**src/rtl/nn_pkg.sv**
```systemverilog
// Shared dense-layer types, widths and the requantize/saturate helper.
// Pure declarations; no timing or flow control of its own.
package nn_pkg;

    localparam int NN_WIDTH     = 8;
    localparam int ACC_W        = 4 * NN_WIDTH;
    localparam int ACT_W        = 2 * NN_WIDTH;
    localparam int NN_NEURON_NB = 32;
    localparam int NN_IDX_W     = $clog2(NN_NEURON_NB);

    typedef enum logic [1:0] {
        ST_IDLE,
        ST_STREAM,
        ST_FINISH,
        ST_WAIT_LOW
    } out_state_t;

    typedef struct packed {
        logic signed [ACT_W-1:0] data;
        logic [NN_IDX_W-1:0]     index;
        logic                    last;
    } beat_t;

    // Works at 64 bits so any accumulator/activation width pair up to 64 fits;
    // the caller truncates the already-saturated result to its activation width.
    function automatic logic signed [63:0] requant_f(
        input logic signed [63:0] x,
        input int                 shift,
        input bit                 relu,
        input int                 act_w
    );
        logic signed [63:0] v;
        logic signed [63:0] hi;
        logic signed [63:0] lo;
        v  = (relu && (x < 64'sd0)) ? 64'sd0 : x;
        v  = v >>> shift;
        hi = (64'sd1 <<< (act_w - 1)) - 64'sd1;
        lo = -hi - 64'sd1;
        if (v > hi)
            v = hi;
        else if (v < lo)
            v = lo;
        return v;
    endfunction

endpackage

```
**src/rtl/requant_sat.sv**
```systemverilog
// Requantizes one 4*WIDTH accumulator to a 2*WIDTH activation (ReLU, shift, saturate).
// Combinational, zero latency; no flow control.
module requant_sat
    import nn_pkg::*;
#(
    parameter int WIDTH = NN_WIDTH,
    parameter int SHIFT = 8,
    parameter int RELU  = 1
) (
    input  logic signed [4*WIDTH-1:0] acc,
    output logic signed [2*WIDTH-1:0] act
);

    assign act = (2*WIDTH)'(requant_f(64'(acc), SHIFT, RELU != 0, 2*WIDTH));

endmodule

```
**src/rtl/dense_out_streamer.sv**
```systemverilog
// Snapshots a finished dense layer, streams requantized activations and tracks the argmax.
// First beat 1 cycle after layer_done is sampled; beats held stable while m_ready is low.
// Re-arms the producer with a layer_clear pulse, then waits for layer_done to drop.
module dense_out_streamer
    import nn_pkg::*;
#(
    parameter  int NEURON_NB = 32,
    parameter  int WIDTH     = NN_WIDTH,
    parameter  int SHIFT     = 8,
    parameter  int RELU      = 1,
    localparam int ACCW      = 4 * WIDTH,
    localparam int ACTW      = 2 * WIDTH,
    localparam int IDXW      = (NEURON_NB > 1) ? $clog2(NEURON_NB) : 1
) (
    input  logic                   clk,
    input  logic                   reset,
    input  logic                   layer_done,
    input  logic signed [ACCW-1:0] neuron_out [0:NEURON_NB-1],
    output logic                   layer_clear,
    output logic                   m_valid,
    input  logic                   m_ready,
    output logic signed [ACTW-1:0] m_data,
    output logic [IDXW-1:0]        m_index,
    output logic                   m_last,
    output logic                   argmax_valid,
    output logic [IDXW-1:0]        argmax_idx,
    output logic signed [ACCW-1:0] argmax_val,
    output logic                   busy
);

    localparam logic signed [ACCW-1:0] ACC_MIN  = {1'b1, {(ACCW-1){1'b0}}};
    localparam logic [IDXW-1:0]        LAST_IDX = IDXW'(NEURON_NB - 1);

    out_state_t             state_q, state_n;
    logic signed [ACCW-1:0] cap_buf [0:NEURON_NB-1];
    logic [IDXW-1:0]        idx_q;
    logic signed [ACCW-1:0] run_max_q;
    logic [IDXW-1:0]        run_idx_q;
    logic                   at_last;
    logic                   beat_fire;
    logic                   take_new;

    assign at_last   = (idx_q == LAST_IDX);
    assign beat_fire = m_valid && m_ready;
    // Strict compare: ties keep the earliest index.
    assign take_new  = (cap_buf[idx_q] > run_max_q);

    requant_sat #(
        .WIDTH (WIDTH),
        .SHIFT (SHIFT),
        .RELU  (RELU)
    ) u_requant (
        .acc (cap_buf[idx_q]),
        .act (m_data)
    );

    assign m_index = idx_q;
    assign m_last  = m_valid && at_last;

    always_ff @(posedge clk) begin
        if (reset)
            state_q <= ST_IDLE;
        else
            state_q <= state_n;
    end

    always_comb begin
        state_n      = state_q;
        m_valid      = 1'b0;
        layer_clear  = 1'b0;
        argmax_valid = 1'b0;
        busy         = (state_q != ST_IDLE);
        case (state_q)
            ST_IDLE: begin
                if (layer_done)
                    state_n = ST_STREAM;
            end
            ST_STREAM: begin
                m_valid = 1'b1;
                if (m_ready && at_last)
                    state_n = ST_FINISH;
            end
            ST_FINISH: begin
                layer_clear  = 1'b1;
                argmax_valid = 1'b1;
                state_n      = ST_WAIT_LOW;
            end
            ST_WAIT_LOW: begin
                if (!layer_done)
                    state_n = ST_IDLE;
            end
            default: state_n = ST_IDLE;
        endcase
    end

    always_ff @(posedge clk) begin
        if (reset) begin
            for (int i = 0; i < NEURON_NB; i++)
                cap_buf[i] <= '0;
            idx_q      <= '0;
            run_max_q  <= ACC_MIN;
            run_idx_q  <= '0;
            argmax_idx <= '0;
            argmax_val <= '0;
        end else begin
            if (state_q == ST_IDLE && layer_done) begin
                cap_buf   <= neuron_out;
                idx_q     <= '0;
                run_max_q <= ACC_MIN;
                run_idx_q <= '0;
            end
            if (beat_fire) begin
                if (take_new) begin
                    run_max_q <= cap_buf[idx_q];
                    run_idx_q <= idx_q;
                end
                // Final result is latched on the last beat so it is valid during the pulse.
                if (at_last) begin
                    idx_q      <= '0;
                    argmax_idx <= take_new ? idx_q : run_idx_q;
                    argmax_val <= take_new ? cap_buf[idx_q] : run_max_q;
                end else begin
                    idx_q <= idx_q + IDXW'(1);
                end
            end
        end
    end

endmodule

```
**config.mk**
```make
export PLATFORM = ihp-sg13g2
export DESIGN_NAME = dense_out_streamer
export DESIGN_NICKNAME = d
export VERILOG_FILES = /design/src/rtl/nn_pkg.sv /design/src/rtl/requant_sat.sv /design/src/rtl/dense_out_streamer.sv
export SDC_FILE = /design/constraint.sdc
export NUM_CORES = 2
export LEC_CHECK = 0
export BUFFER_PORTS_ARGS = -buffer_cell sg13g2_buf_2
export CAP_MARGIN = 20
export CORE_ASPECT_RATIO = 0.9
export CORE_MARGIN = 18
export CORE_UTILIZATION = 40
export CTS_CLUSTER_DIAMETER = 30
export CTS_CLUSTER_SIZE = 7
export DETAILED_ROUTE_END_ITERATION = 12
export GPL_ROUTABILITY_DRIVEN = 0
export SLEW_MARGIN = 20
export SYNTH_ARGS = -nofsm -noshare
export SYNTH_HDL_FRONTEND = slang
export SYNTH_HIERARCHICAL = 1
export SYNTH_SLANG_ARGS = --single-unit
export TNS_END_PERCENT = 10
```
**constraint.sdc**
```tcl
create_clock -name clk -period 6.5 [get_ports clk]
set_input_delay 0.325 -clock clk [delete_from_list [all_inputs] [get_ports clk]]
set_output_delay 0.325 -clock clk [all_outputs]
set_load 0.005 [all_outputs]
```
==> reports/qor.txt <==
status: finished with violations
failing checks: max-fanout violations
clock latency on the worst-skew pair: 440 ps
Buf+Inv Stages, Crit Path: 6
Final Util: 58.73%
Setup crit start: m_index[2]$_SDFFE_PP0P_
Critical Path AT: 5090 ps
setup_tns: 0 ps
CP required: 6810 ps
register area: 54130 sq um
Synth Flop Type: dfrbpq_1
Area Overhead vs Synth: 45.67%
detailed-route via count: 57330
placement row count: 127
max-fanout violation count: 1
most common cell after layout, fill and taps aside: nand2_1
final hold violation count: 0
vias in the first global route: 56640
power per cell area: 162.3 nW/um^2
Synth Register Bits: 1105
number of max-cap violations: 0
area share of the largest cell type after synthesis: 52.12%
Metal2 WL: 174.4 mm
die area: 297700 sq um
mean post-synth cell area: 16.92 sq um
tap cells: 0
drc violations: 0
most frequent cells in the layout: nand2_1 (2123), dfrbpq_1 (1105), tiehi (1105)
RSZ-0062 raised after global routing: no
First-pass DRT Iterations: 5
top cells by area, synth: dfrbpq_1 (52%), nand2_1 (15%), a21oi_1 (9.6%)
CP top delay family: simple AND/OR/NAND/NOR gates
Critical R2R Launch: m_index[2]$_SDFFE_PP0P_
pin count of the biggest net entering global routing: 17
crit-path most repeated cell: buf_1
dpl hpwl: 294.7 mm
WL/cell: 37.60 um
antenna viol nets, final: 0
Syn. warnings: 4
min cycle time layout: 4784 ps
final period utilization: 73.60%
post-layout net count: 10500
HP Class: input pin to flop
Total Power: 24.55 mW
Metal3 WL: 168.5 mm
hold path startpoint: neuron_out[244]
CP max stage delay: 590 ps
I/O pin cnt: 1091
Leakage Power: 7910 nW
H-tree depth: 6
synthesized netlist cell count: 6138
area of the multi-input gates: 43430 sq um
Netlist Area Pre-Place: 103900 sq um
Avg Vias per Cell: 5.919
fillers: 12980
crit path max fanout: 8
DR WL Metal4: 20.77 mm
Yosys cell types: 39
core area: 257600 sq um
critical path's slowest cell: nor4_1
number of setup violations in the final report: 0
Peak Freq: 209.0 MHz
Initial DRC Count: 4494
crit-path cells: buf_1 > buf_1 > buf_1 > buf_1 > mux2_1 > nor3_1 > nor4_1 > nand4_1 > xnor2_1 > nor4_1 > nand4_1 > nor2_2 > nand3_1 > and4_1 > nor3_2 > buf_1 > buf_1 > mux2_1
critical path class: flop to flop
Port-buffer cells: 1089
Die W: 573.2 um
Sink Count: 1105
Worst Max-Slew Pin Slew: 1205 ps
sequential area share after synthesis: 52.12%
CTS tree: done
final wirelength: 364.2 mm
Global Route Usage Sum: 15.14%
total CTS buffers: 400
Slew Limit Fails: 0
hold_ws: 98.45 ps
Final Skew: 18.00 ps
Clk pin slew, worst setup/hold paths: 20 ps
relative slew slack: 51.94%
post-route cell area: 151300 sq um
Resized cells post-CTS: 0
Ant. Diodes: 0
Peak VDD IR: 4.487 mV
clk buf depth: 4
first-pass GRT wire length: 497.0 mm
total grt overflow: 0
Setup crit start kind: flop
die height: 519.4 um
dpl cell area: 121100 sq um
initial antenna violation count: 5
share of cells above drive strength 1: 17.14%
crit path capture type: flop
initial core utilization: 40.32%
area leader, netlist: dfrbpq_1
CTS root buf: buf_16
power breakdown:
| part | internal, mW | total (mW) | switching (mW) |
|---|---|---|---|
| logic | 0.746 | 1.68 | 0.929 |
| registers | 9.66 | 9.81 | 0.150 |
| clock network | 9.65 | 13.1 | 3.40 |
timing repair:
item,4_1_cts,5_1_grt
hold buffers,579,14
setup buffers,0,0
hold endpoints to repair,579,14
stage by stage:
stage | setup WS [ps] | cells
after floorplan | 3984 | 7242
after global placement | 1949 | 8474
after detailed placement | 1834 | 8474
after CTS | 1786 | 9671
after global routing | 1477 | 9685
final | 1716 | 9685
cell usage after synthesis, types with 11 or more instances:
master    number
a21oi_1     1102
a221oi_1      19
a22oi_1       38
and2_1        13
and3_1        20
buf_1        435
buf_16        11
buf_2         30
buf_4         44
buf_8         59
dfrbpq_1    1105
inv_1         60
mux2_1       261
mux4_1       159
nand2_1     2123
nand2b_1      40
nand3_1       86
nand4_1       31
nor2_1       225
nor2b_1       17
nor3_1        35
nor4_1        22
o21ai_1       90
or4_1         30
xnor2_1       17
cells by family after synthesis:
family / Yosys count / synth area share, %
AOI/OAI and AO/OA: 1266 / 11.30
muxes: 420 / 10.39
DFF: 1105 / 52.12
xor gates and xnor gates: 22 / 0.3074
buffers and inverters: 641 / 6.065
other: 2 / 0.01397
and+or+nand+nor: 2682 / 19.81
worst reg2reg max path: stages, from the launching register on:
cell	delay (ps)
dfrbpq_1	270
buf_1	320
buf_1	300
buf_1	240
buf_1	250
mux2_1	170
nor3_1	40
nor4_1	590
nand4_1	510
xnor2_1	190
nor4_1	250
nand4_1	230
nor2_2	120
nand3_1	130
and4_1	170
nor3_2	140
buf_1	260
buf_1	290
mux2_1	210
sequential cells by signal, summed over array words and instances (netlist names):
signal,flops
m_index,5
argmax_idx,5
state_q,2
argmax_val,32
cap_buf,1024
run_max_q,32
run_idx_q,5
per-layer routing:
metal   track usage, %  share of wire [%]
Metal2           35.13                 48
Metal3           25.38                 46
Metal4          0.9300                5.7
Metal5         0.01806               0.14
final timing paths:
path	slack, ps	cells past startpoint	end
max	1720	18	run_max_q[29]$_SDFF_PP0_
min reg2reg	290	2	cap_buf[592]$_SDFFE_PP0P_
max reg2reg	1720	18	run_max_q[29]$_SDFF_PP0_
min	100	3	cap_buf[244]$_SDFFE_PP0P_
cell type report:
class	instances	share of cell area (%)
Tie cell	1106	5.305
Sequential cell	1105	35.78
Multi-Input combinational cell	4390	28.70
Clock inverter	165	0.7327
Clock buffer	453	12.86
Inverter	62	0.2254
Timing Repair Buffer	2404	16.40
Note: power is estimated with default switching activity, not from simulation.
